## config.mk

```make
export PLATFORM = asap7
export DESIGN_NAME = progress_timer
export DESIGN_NICKNAME = d
export VERILOG_FILES = /design/src/rtl/progress_timer.sv
export SDC_FILE = /design/constraint.sdc
export NUM_CORES = 1
export LEC_CHECK = 0
export BUFFER_PORTS_ARGS = -buffer_cell BUFx2_ASAP7_75t_R
export CORE_MARGIN = 1
export CORE_UTILIZATION = 35
export CORNER = BC
export CTS_BUF_LIST = BUFx8_ASAP7_75t_R
export CTS_CLUSTER_SIZE = 25
export DETAILED_ROUTE_END_ITERATION = 6
export PLACE_DENSITY = 0.62
export SLEW_MARGIN = 10
export SYNTH_ARGS = -nofsm -noshare
export SYNTH_HDL_FRONTEND = slang
export SYNTH_SLANG_ARGS = --single-unit
```

## constraint.sdc

```tcl
# times in ps, capacitances in fF
create_clock -name clk -period 210 [get_ports clk]
set_input_delay 31.5 -clock clk [delete_from_list [all_inputs] [get_ports clk]]
set_output_delay 31.5 -clock clk [all_outputs]
set_load 5 [all_outputs]
```

## src/rtl/progress_timer.sv

```systemverilog
// progress_timer: counts consecutive no-progress cycles and flags the last allowed one
module progress_timer #(
  parameter int TIMEOUT = 1000
) (
  input  logic clk,
  input  logic reset,
  input  logic clear,
  input  logic en,
  output logic expired
);
  localparam int W = TIMEOUT > 0 ? $clog2(TIMEOUT + 1) : 1;
  logic [W-1:0] count;
  // restart on progress, advance on every idle cycle
  always_ff @(posedge clk or posedge reset)
    if (reset) count <= '0;
    else if (clear) count <= '0;
    else if (en) count <= count + W'(1);
  assign expired = (TIMEOUT != 0) && en && (count == W'(TIMEOUT - 1));
endmodule

```

## asap7_excerpts/config.mk

```make
# Excerpt of asap7/config.mk
# A value set with ?= is a default, which the design's own settings replace.
export DONT_USE_CELLS          = *x1p*_ASAP7* *xp*_ASAP7*
export DONT_USE_CELLS          += SDF* ICG*
export MIN_ROUTING_LAYER       ?= M2
export MIN_CLK_ROUTING_LAYER   ?= M4
export MAX_ROUTING_LAYER       ?= M7
```

## asap7_excerpts/tech.lef

```lef
# Excerpt of asap7/lef/asap7_tech_1x_201209.lef
LAYER M1
  TYPE ROUTING ;
  DIRECTION VERTICAL ;
  PITCH 0.036 ;
  WIDTH 0.018 ;
END M1
LAYER M2
  TYPE ROUTING ;
  DIRECTION HORIZONTAL ;
  WIDTH 0.018 ;
  PITCH 0.045 0.036 ;
END M2
LAYER M3
  TYPE ROUTING ;
  DIRECTION VERTICAL ;
  PITCH 0.036 ;
  WIDTH 0.018 ;
END M3
LAYER M4
  TYPE ROUTING ;
  DIRECTION HORIZONTAL ;
  PITCH 0.048 ;
  WIDTH 0.024 ;
END M4
LAYER M5
  TYPE ROUTING ;
  DIRECTION VERTICAL ;
  PITCH 0.048 ;
  WIDTH 0.024 ;
END M5
LAYER M6
  TYPE ROUTING ;
  DIRECTION HORIZONTAL ;
  PITCH 0.064 ;
  WIDTH 0.032 ;
END M6
LAYER M7
  TYPE ROUTING ;
  DIRECTION VERTICAL ;
  PITCH 0.064 ;
  WIDTH 0.032 ;
  TYPE ROUTING ;
  DIRECTION VERTICAL ;
END M7
# Excerpt of asap7/lef/asap7sc7p5t_28_R_1x_220121a.lef
SITE asap7sc7p5t
  CLASS CORE ;
  SIZE 0.054 BY 0.270 ;
END asap7sc7p5t
```

## asap7_excerpts/setRC.tcl

```tcl
# Excerpt of asap7/setRC.tcl
# Resistance in kohm and capacitance in fF, per um of wire. Final timing uses extracted values instead.
set_layer_rc -layer M2 -resistance 4.62311E-02 -capacitance 1.84542E-01
set_layer_rc -layer M3 -resistance 3.63251E-02 -capacitance 1.53955E-01
set_layer_rc -layer M4 -resistance 2.03083E-02 -capacitance 1.89434E-01
set_layer_rc -layer M5 -resistance 1.93005E-02 -capacitance 1.71593E-01
set_layer_rc -layer M6 -resistance 1.18619E-02 -capacitance 1.76146E-01
set_layer_rc -layer M7 -resistance 1.25311E-02 -capacitance 1.47030E-01
set_wire_rc -signal -resistance 3.23151E-02 -capacitance 1.73323E-01
set_wire_rc -clock -resistance 5.13971E-02 -capacitance 1.44549E-01
```

## asap7_excerpts/cells.lib

```liberty
/* Parts of the Liberty data used for synthesis and timing (excerpt, values as in the source).
   Cells: for some kinds of gate, the type with the most total area after synthesis of run 1. It
   also covers part of the worst setup path after synthesis of run 1. Delay tables are given for
   some arcs of that path. Units and nominal conditions, the same in each file, are given once.
   Other cells, attributes and tables are omitted. */
/* asap7/lib/NLDM/asap7sc7p5t_INVBUF_RVT_FF_nldm_220122.lib.gz */
library (asap7sc7p5t_INVBUF_RVT_FF_nldm_211120) {
  delay_model : table_lookup;
  capacitive_load_unit (1,ff);
  leakage_power_unit : "1pW";
  time_unit : "1ps";
  voltage_unit : "1V";
  input_threshold_pct_fall : 50;
  input_threshold_pct_rise : 50;
  nom_temperature : 0;
  nom_voltage : 0.77;
  output_threshold_pct_fall : 50;
  output_threshold_pct_rise : 50;
  slew_lower_threshold_pct_fall : 10;
  slew_lower_threshold_pct_rise : 10;
  slew_upper_threshold_pct_fall : 90;
  slew_upper_threshold_pct_rise : 90;
  operating_conditions (PVT_0P77V_0C) {
    process : 1;
    temperature : 0;
    voltage : 0.77;
  }
  cell (INVx1_ASAP7_75t_R) {
    area : 0.04374;
    leakage_power () {
      value : 32.6162;
    }
    pin (Y) {
      direction : output;
      function : "!A";
    }
    pin (A) {
      direction : input;
      capacitance : 0.683716;
      rise_capacitance : 0.683678;
      fall_capacitance : 0.683716;
    }
  }
}
/* asap7/lib/NLDM/asap7sc7p5t_OA_RVT_FF_nldm_211120.lib.gz */
library (asap7sc7p5t_OA_RVT_FF_nldm_211120) {
  cell (OAI21x1_ASAP7_75t_R) {
    area : 0.11664;
    leakage_power () {
      value : 91.5746;
    }
    pin (Y) {
      direction : output;
      function : "(!A1 * !A2) + (!B)";
    }
    pin (A1) {
      direction : input;
      capacitance : 1.23921;
      rise_capacitance : 1.23921;
      fall_capacitance : 1.22492;
    }
    pin (A2) {
      direction : input;
      capacitance : 1.07892;
      rise_capacitance : 1.07761;
      fall_capacitance : 1.07892;
    }
    pin (B) {
      direction : input;
      capacitance : 1.37889;
      rise_capacitance : 1.37827;
      fall_capacitance : 1.37889;
    }
  }
}
/* asap7/lib/NLDM/asap7sc7p5t_SIMPLE_RVT_FF_nldm_211120.lib.gz */
library (asap7sc7p5t_SIMPLE_RVT_FF_nldm_250407) {
  lu_table_template (delay_template_7x7) {
    variable_1 : input_net_transition;
    variable_2 : total_output_net_capacitance;
  }
  cell (AND2x2_ASAP7_75t_R) {
    area : 0.08748;
    cell_leakage_power : 91.3895;
    leakage_power () {
      value : 91.3895;
    }
    pin (Y) {
      direction : output;
      function : "(A * B)";
    }
    pin (A) {
      direction : input;
      capacitance : 0.565527;
      rise_capacitance : 0.565527;
      fall_capacitance : 0.554236;
    }
    pin (B) {
      direction : input;
      capacitance : 0.577011;
      rise_capacitance : 0.576139;
      fall_capacitance : 0.577011;
    }
  }
  cell (OR4x2_ASAP7_75t_R) {
    area : 0.11664;
    pin (Y) {
      direction : output;
      function : "(A) + (B) + (C) + (D)";
      timing () {
        related_pin : "A";
        timing_sense : positive_unate;
        timing_type : combinational;
        cell_fall (delay_template_7x7) {
          index_1 ("5, 10, 20, 40, 80, 160, 320");
          index_2 ("1.44, 2.88, 5.76, 11.52, 23.04, 46.08, 92.16");
          values ( \
            "27.9119, 31.1941, 36.4404, 45.0127, 59.8455, 87.334, 141.021", \
            "28.9466, 32.2239, 37.4677, 46.0599, 60.8753, 88.3536, 142.063", \
            "31.5545, 34.8224, 40.0703, 48.6542, 63.4762, 90.974, 144.673", \
            "37.1811, 40.4556, 45.665, 54.2559, 69.1126, 96.5948, 150.291", \
            "45.9979, 49.3401, 54.6352, 63.3856, 78.4362, 106.023, 159.702", \
            "59.3138, 62.7514, 68.1628, 76.8966, 91.9542, 119.732, 173.719", \
            "79.8434, 83.5457, 89.3752, 98.5096, 113.679, 141.357, 195.274" \
          );
        }
      }
    }
    pin (A) {
      direction : input;
      capacitance : 0.656953;
      rise_capacitance : 0.656953;
      fall_capacitance : 0.655805;
    }
    pin (B) {
      direction : input;
      capacitance : 0.61397;
      rise_capacitance : 0.602273;
      fall_capacitance : 0.61397;
    }
    pin (C) {
      direction : input;
      capacitance : 0.611683;
      rise_capacitance : 0.599487;
      fall_capacitance : 0.611683;
    }
    pin (D) {
      direction : input;
      capacitance : 0.629715;
      rise_capacitance : 0.616013;
      fall_capacitance : 0.629715;
    }
  }
  cell (XNOR2x2_ASAP7_75t_R) {
    area : 0.16038;
    cell_leakage_power : 154.365;
    leakage_power () {
      value : 154.365;
    }
    pin (Y) {
      direction : output;
      function : "(A * B) + (!A * !B)";
    }
    pin (A) {
      direction : input;
      capacitance : 1.08224;
      rise_capacitance : 1.07583;
      fall_capacitance : 1.08224;
    }
    pin (B) {
      direction : input;
      capacitance : 1.01434;
      rise_capacitance : 1.01434;
      fall_capacitance : 0.918217;
    }
  }
  cell (XOR2x2_ASAP7_75t_R) {
    area : 0.16038;
    pin (Y) {
      direction : output;
      function : "(A * !B) + (!A * B)";
      timing () {
        related_pin : "B";
        timing_sense : non_unate;
        timing_type : combinational;
        cell_rise (delay_template_7x7) {
          index_1 ("5, 10, 20, 40, 80, 160, 320");
          index_2 ("1.44, 2.88, 5.76, 11.52, 23.04, 46.08, 92.16");
          values ( \
            "23.7563, 26.3745, 30.8549, 38.8895, 54.2573, 84.6917, 145.422", \
            "25.3921, 28.0178, 32.4869, 40.5247, 55.8974, 86.3347, 147.082", \
            "28.3523, 30.9757, 35.4471, 43.4804, 58.8523, 89.293, 150.045", \
            "32.7811, 35.3928, 39.8584, 47.8967, 63.2699, 93.7107, 154.458", \
            "39.2371, 41.8523, 46.3264, 54.3679, 69.7531, 100.177, 160.907", \
            "48.7828, 51.403, 55.8866, 63.9474, 79.327, 109.777, 170.522", \
            "63.5591, 66.2051, 70.6985, 78.7952, 94.2042, 124.651, 185.44" \
          );
        }
      }
    }
    pin (A) {
      direction : input;
      capacitance : 0.995826;
      rise_capacitance : 0.918719;
      fall_capacitance : 0.995826;
    }
    pin (B) {
      direction : input;
      capacitance : 1.08174;
      rise_capacitance : 1.08174;
      fall_capacitance : 1.0752;
    }
  }
}
/* asap7/lib/NLDM/asap7sc7p5t_SEQ_RVT_FF_nldm_220123.lib */
library (asap7sc7p5t_SEQ_RVT_FF_nldm_220123) {
  cell (DFFASRHQNx1_ASAP7_75t_R) {
    area : 0.37908;
    leakage_power () {
      value : 190.671;
    }
    pin (QN) {
      direction : output;
      function : "IQN";
    }
    pin (CLK) {
      direction : input;
      capacitance : 0.503152;
      rise_capacitance : 0.503152;
      fall_capacitance : 0.502958;
    }
    pin (D) {
      direction : input;
      capacitance : 0.623429;
      rise_capacitance : 0.623429;
      fall_capacitance : 0.620511;
    }
    pin (RESETN) {
      direction : input;
      capacitance : 0.802909;
      rise_capacitance : 0.802909;
      fall_capacitance : 0.800303;
    }
    pin (SETN) {
      direction : input;
      capacitance : 1.16446;
      rise_capacitance : 1.16211;
      fall_capacitance : 1.16446;
    }
    ff (IQN,IQNN) {
      clear : "!SETN";
      clocked_on : "CLK";
      next_state : "!D";
      preset : "!RESETN";
    }
  }
}
```

* Word-level counts from Yosys, hierarchy flattened *
Index checks and enable logic that the tools add are counted.

cells by class
  $add $sub $neg = 1
  equality and inequality tests = 1
  mux-type cells = 2
  reductions and logical operators = 2

operators by type and width
  cell                                                              number
  10-bit two-way mux                                                2
  10-bit by 1-bit adder with 10-bit output (second input constant)  1
  10-bit == test (second input constant)                            1
  2-bit nonzero test                                                1
  1-bit logical AND                                                 1

storage, ports and cells
  bits in registers = 10
  output and inout bits = 1
  word-level logic and storage cells = 7

* Depth between registers and ports, before layout *
Gate-level depths: netlist of run 1.

  word-level depth = 3
  depth in mapped cells = 4

* Worst setup path before layout of run 1 *
No wires, ideal clock.

  kind = register -> register
  start = reg count[0]
  end = reg count[8]
  library setup time = 14.7 ps
  arrival = 162.5 ps
  data required time = 195.3 ps
  setup slack = 32.9 ps
  stages on the path, launching flop included = 5
  clock period less this slack = 177.1 ps
  cell sequence = DFFASRHQNx1 -> OR4x2 -> OR5x1 -> XOR2x2 -> AND2x2

between the ends
  word-level cells in the longest chain between the ends = 3

ends and longest elaborated chain
  item                                      line  text
  start: declaration                        12    logic [W-1:0] count;
  start signal: assignment                  17    else if (en) count <= count + W'(1);
  10-bit by 1-bit adder with 10-bit output  17
  10-bit two-way mux                        17
  10-bit two-way mux                        16    else if (clear) count <= '0;

No other way between the ends. The select of a mux whose other input is x is not followed.
A chain may end at the register's enable or synchronous reset.

* Worst setup path in the final report of run 1 *
  start = reg count[7]
  end = out expired

between the ends
  word-level cells in the longest chain between the ends = 2

ends and longest elaborated chain
  item               line  text
  10-bit == test     18    assign expired = (TIMEOUT != 0) && en && (count == W'(TIMEOUT - 1));
  1-bit logical AND  18
  end: declaration   9     output logic expired

No other way between the ends.

* The excerpt's cells in the synthesized netlist of run 1 *
cells by type
  library cell      number  area of all instances (µm²)
  DFFASRHQNx1       10      3.791
  XNOR2x2           4       0.642
  AND2x2            7       0.612
  XOR2x2            2       0.321
  INVx1             6       0.262
  OAI21x1           2       0.233
  OR4x2             1       0.117
  other types (13)  18      1.750
  all cells         50      7.727

* Cell delays on the worst setup path before layout of run 1 *
No wires, ideal clock.

start of the path
  kind = register -> register
  clock arrival at the launching flip-flop = 0.0 ps

arc by arc
  library cell  arc        transitions   slew at the input (ps)  fanout  output load (fF)  cell delay (ps)
  DFFASRHQNx1   CLK -> QN  rise -> fall  0.0                     4       3.45              47.1
  OR4x2         A -> Y     fall -> fall  29.5                    4       2.97              37.7
  OR5x1         C -> Y     fall -> fall  16.3                    2       2.16              37.5
  XOR2x2        B -> Y     fall -> rise  19.2                    1       0.58              26.5
  AND2x2        B -> Y     rise -> rise  6.6                     1       0.62              13.6

at the end point
  arrival = 162.5 ps
  data required time = 195.3 ps
  setup slack = 32.9 ps

==> results of run 1 <==
## worst min-delay path by stage
stage | cells past startpoint | start | to
6_report | 2 | clear | count[1]$_DFFE_PP0P_
5_1_grt | 2 | clear | count[1]$_DFFE_PP0P_
4_1_cts | 2 | clear | count[1]$_DFFE_PP0P_
3_5_place_dp | 1 | count[7]$_DFFE_PP0P_ | count[7]$_DFFE_PP0P_
3_3_place_gp | 1 | count[7]$_DFFE_PP0P_ | count[7]$_DFFE_PP0P_
2_1_floorplan | 1 | clear | count[1]$_DFFE_PP0P_
## cells by family after synthesis
logic type,after synthesis
AND/OR/NAND/NOR,23
flip-flops,10
XOR/XNOR,6
buffers and inverters,6
AO/OA/AOI/OAI,4
other,1
## critical path, cell delays in order, from the launching register on
cell and delay [ps]:
DFFASRHQNx1 46, OR2x2 22, OR3x1 20, INVx1 6, AND5x1 29, BUFx3 18
## layout by cell type, fill, tap and decap left out, drive strengths merged
cell type,n
OR4,3
AND5,1
BUF,10
XOR2,2
OR3,3
NOR2,2
AOI21,1
NOR3,1
OR5,1
NAND2,1
AND2,7
INV,6
OAI21,2
TIEHI,10
AND3,3
OR2,1
XNOR2,4
OA21,1
DFFASRHQN,10
## stage by stage
| stage | hold slack, ps | worst slack, ps | cells |
|---|---|---|---|
| floorplan | 26.8 | 32.9 | 59 |
| global placement | 41.9 | 27.4 | 97 |
| detailed placement | 43.0 | 28.7 | 97 |
| CTS | 9.42 | 0.693 | 101 |
| global route | 8.83 | 0.938 | 103 |
| finish | 9.27 | 5.34 | 103 |
## routing by layer
| layer | up-vias | part of all wire |
|---|---|---|
| M1 | 193 | - |
| M4 | 10 | 0.092 |
| M2 | 260 | 0.40 |
| M3 | 23 | 0.48 |
| M6 | 0 | 0 |
| M5 | 0 | 0.017 |
| M7 | - | 0 |
## what timing repair did
action / in CTS / in global routing
pin swaps: 1 / 0
setup endpoints to repair: 1 / 1
setup buffers: 0 / 2
resized for setup: 1 / 0
## final cells by class
cell class	instances	area [sq um]
Clock buffer	4	0.700
Fill cell	120	11.0
Tap cell	34	0.991
Inverter	6	0.262
Tie cell	10	0.437
Timing Repair Buffer	6	0.481
Sequential cell	10	3.79
Multi-Input combinational cell	33	3.63
## power breakdown
| part | leakage [nW] | switching (mW) | internal (mW) |
|---|---|---|---|
| sequential | 1.01 | 0.00177 | 0.0429 |
| combinational | 3.33 | 0.00771 | 0.00554 |
| clock | 0.609 | 0.0280 | 0.0856 |
==> results.cfg, run 1 <==
[clock_tree]
cts_buffers = 3
clk_pin_slew_ps = 9
numClockSinks = 10
cts_tree = done
cts.path.max_buffers = 2
holdBufCountCts = 0
clkLatencyLatePin_ps = 32
root_buffer = BUFx8
htreeDepth = 1

[placed_design]
portBuffers = 4
dpl-instance-area_sq_um = 9.40
place_hpwl_microns = 86.7
place_congestion = 0.459

[sta]
fin_crit_sh = 0.975
hold_viol = 0
worst_slew_margin_rel = 0.804
period_needed_ps = 205
fin_tns_setup_ps = 0
tightest_slew_ps = 62.6
skew_ps = 0.862
fmax_mhz = 4890
setup_violations = 0
grt_setup_unrepaired = no
final_max_slew_viol_count = 0

[setup_path]
crit_start = count[7]$_DFFE_PP0P_
r2r-start = count[0]$_DFFE_PP0P_
worst_r2r_path_depth = 4
startpoint_type = flip-flop
worstSetupEndpoint = expired
ff2ff_setup_slack_ps = 26
cp.required_ps = 179
cp-end-kind = output pin
cp_data_arrival_time_ps = 173
r2r_end = count[8]$_DFFE_PP0P_
worstSetupPathType = flip-flop to output pin
crit_fanout = 3

[detailed_routing]
dr_wl_m3_microns = 57
wirelength_m2_microns = 48
dr.first_iter.drc_count = 9
dr_wl_m4_microns = 11
drc_errors = 0
via_count = 486
dr.pass1.iters = 2
wire_per_inst_microns = 1.17
via_per_inst = 4.72
drt-total-wl_microns = 120
ant_nets = 0

[power_and_ir_drop]
vdd_drop_max_mv = 4.01
leakage_nw = 4.95
power_density_nw_per_um2 = 16700
p_total_mw = 0.172

[grt]
grt.busiest_layer = M2
grtUsagem3 = 0.0745
grt_pass1_wl_microns = 209
grt_max_degree = 11
grt_use_m2 = 0.0827
grt_pass1_vias = 467
overflow = 0
grt_usage = 0.0395
m4_usage = 0.0204

[yosys]
ys_ff_latch = 10
yosys.area_share.simple = 0.287
synthTopCellsByArea = DFFASRHQNx1 49%, XNOR2x2 8.3%, AND2x2 7.9%, XOR2x2 4.2%, AND3x1 3.4%
syn_area_per_cell_sq_um = 0.155
yosysMostFrequentCell = DFFASRHQNx1
synth_xor_xnor_area_share = 0.125
synth_top_cell_by_area = DFFASRHQNx1
synth_compound_area_frac = 0.0585
yosysWarnings = 1
yosysUniqueCellTypes = 20
synthArstFlopShare = 1.00
synth_area_sq_um = 7.73
synth.top_cells.by_count = 10 x DFFASRHQNx1, 7 x AND2x2, 6 x INVx1, 4 x XNOR2x2, 3 x AND3x1
synth_top_area_frac = 0.491
synth-main-ff-cell = DFFASRHQNx1
ys_seq_area_frac = 0.491
synth_fa_ha_area_frac = 0
synth_comb_area_leader = simple AND/OR/NAND/NOR gates
synth_cells = 50

[layout]
nets = 74
area_delta_synth_final_pct = 33.2
diodes = 0
postLayoutCellArea_sq_um = 10.3
biggestRegsByFlops = count x10
largest_register_ffs = 10
drive_gt1_frac = 0.391
largest_register = count
utilization = 0.483

[die]
initial_core_util = 0.362
io_pins = 5
die_area_sq_um = 44.9
rows = 17
die_h_microns = 6.70
core_area_sq_um = 21.3
die_w_microns = 6.70

[flow_run]
drv_cap = 0

[worst_hold_path]
hold_class = input port to flip-flop

[run_status]
status = complete, no violations
Power figures use the tool's default switching activity.
==> inputs of run 2 (changes only) <==
--- a/config.mk
+++ b/config.mk
@@ -6,13 +6,15 @@
 export NUM_CORES = 1
 export LEC_CHECK = 0
 export BUFFER_PORTS_ARGS = -buffer_cell BUFx2_ASAP7_75t_R
+export CELL_PAD_IN_SITES_DETAIL_PLACEMENT = 0
+export CELL_PAD_IN_SITES_GLOBAL_PLACEMENT = 1
 export CORE_MARGIN = 1
 export CORE_UTILIZATION = 35
 export CORNER = BC
 export CTS_BUF_LIST = BUFx8_ASAP7_75t_R
 export CTS_CLUSTER_SIZE = 25
 export DETAILED_ROUTE_END_ITERATION = 6
-export PLACE_DENSITY = 0.62
+export PLACE_DENSITY = 0.7
 export SLEW_MARGIN = 10
 export SYNTH_ARGS = -nofsm -noshare
 export SYNTH_HDL_FRONTEND = slang
==> results.cfg, run 2 (synthesized netlist as in run 1, its figures left out) <==
[run_status]
status = complete, no violations

[layout]
layout.cells.most_common_list = 10 x DFFASRHQNx1, 10 x TIEHIx1, 7 x AND2x2
drive_gt1_frac = 0.391
nets = 74
biggestRegsByFlops = count x10
area_delta_synth_final_pct = 33.0
postLayoutCellArea_sq_um = 10.3
utilization = 0.482
largest_register = count
multi_input_area_sq_um = 3.63
nFillCells = 118
diodes = 0
seqCellArea_sq_um = 3.79
largest_register_ffs = 10

[detailed_routing]
dr.pass1.iters = 1
wire_per_inst_microns = 1.16
dr.first_iter.drc_count = 0
drt-total-wl_microns = 119
ant_nets = 0
drc_errors = 0
via_per_inst = 4.88
via_count = 503

[setup_path]
cpMaxStageDelayCell = DFFASRHQNx1
worstSetupPathType = flip-flop to output pin
startpoint_type = flip-flop
cp_cell_sequence = OR2x2 -> OR3x1 -> INVx1 -> AND5x1 -> BUFx2
slowest_delay_ps = 42
crit_family = simple AND/OR/NAND/NOR gates
ff2ff_setup_slack_ps = 27
cp.required_ps = 179
cp-end-kind = output pin
critPathBufInv = 2
crit_fanout = 2
cp_data_arrival_time_ps = 172

[grt]
grt_pass1_wl_microns = 199
overflow = 0
grt_max_degree = 11
grt_pass1_vias = 465
grt_usage = 0.0384

[die]
initial_core_util = 0.362
die_area_sq_um = 44.9
die_w_microns = 6.70
io_pins = 5
die_h_microns = 6.70
rows = 17
core_area_sq_um = 21.3

[sta]
setup_ws_ps = 6.93
fmax_mhz = 4920
tightest_slew_ps = 61.5
period_needed_ps = 203
skew_ps = 1.07
whs_ps = 9.77
fin_tns_setup_ps = 0
grt_setup_unrepaired = no
setup_violations = 0
final_max_slew_viol_count = 0
fin_crit_sh = 0.967
hold_viol = 0
worst_slew_margin_rel = 0.808

[clock_tree]
cts_tree = done
holdBufCountCts = 0
clk_pin_slew_ps = 9
root_buffer = BUFx8
post-cts-setup-buffers = 2
cts_resized = 0
numClockSinks = 10
cts.path.max_buffers = 2
cts_buffers = 3
htreeDepth = 1
clkLatencyLatePin_ps = 32

[power_and_ir_drop]
power_density_nw_per_um2 = 16600
vdd_drop_max_mv = 6.89
leakage_nw = 4.91

[flow_run]
drv_cap = 0

[placed_design]
place_hpwl_microns = 83.9
dp_slack_ps = 28.7
dpl-instance-area_sq_um = 9.40
portBuffers = 4
place_congestion = 0.486

[worst_hold_path]
hold_class = input port to flip-flop
run 2: power by group:
| group | switching (mW) | total, mW | internal (mW) |
|---|---|---|---|
| logic | 0.00760 | 0.0131 | 0.00554 |
| clock network | 0.0277 | 0.113 | 0.0856 |
| registers | 0.00177 | 0.0446 | 0.0429 |
run 2: path summary, 6_finish.rpt:
path | from | end | cells past startpoint
min | clear | count[1]$_DFFE_PP0P_ | 2
min reg2reg | count[7]$_DFFE_PP0P_ | count[7]$_DFFE_PP0P_ | 2
min in group asynchronous | reset | count[8]$_DFFE_PP0P_ | 2
max reg2reg | count[0]$_DFFE_PP0P_ | count[8]$_DFFE_PP0P_ | 4
max | count[7]$_DFFE_PP0P_ | expired | 5
max in group asynchronous | reset | count[0]$_DFFE_PP0P_ | 2
run 2: per-layer routing:
layer	global-route usage	part of all wire	wire, microns
M4	0.0194	0.084	10
M6	0	0	0
M2	0.0909	0.45	53
M3	0.0613	0.43	51
M5	0.0209	0.034	4
M7	0	0	0
run 2: per-stage QoR:
step	instances	power, mW
floorplan	59	0.0553
global placement	97	0.0585
detailed placement	97	0.0584
CTS	103	0.172
global route	103	0.176
finish	103	0.171
run 2: area by class of cell:
cell class | instances | area share
Inverter | 6 | 0.0255
Sequential cell | 10 | 0.369
Clock buffer | 4 | 0.0681
Tie cell | 10 | 0.0426
Timing Repair Buffer | 6 | 0.0454
Multi-Input combinational cell | 33 | 0.353
Tap cell | 34 | 0.0965
run 2: worst register-to-register path, stage by stage (launching register included):
cell	delay (ps)
DFFASRHQNx1	51
OR4x2	39
OR5x1	38
XOR2x2	27
AND2x2	14
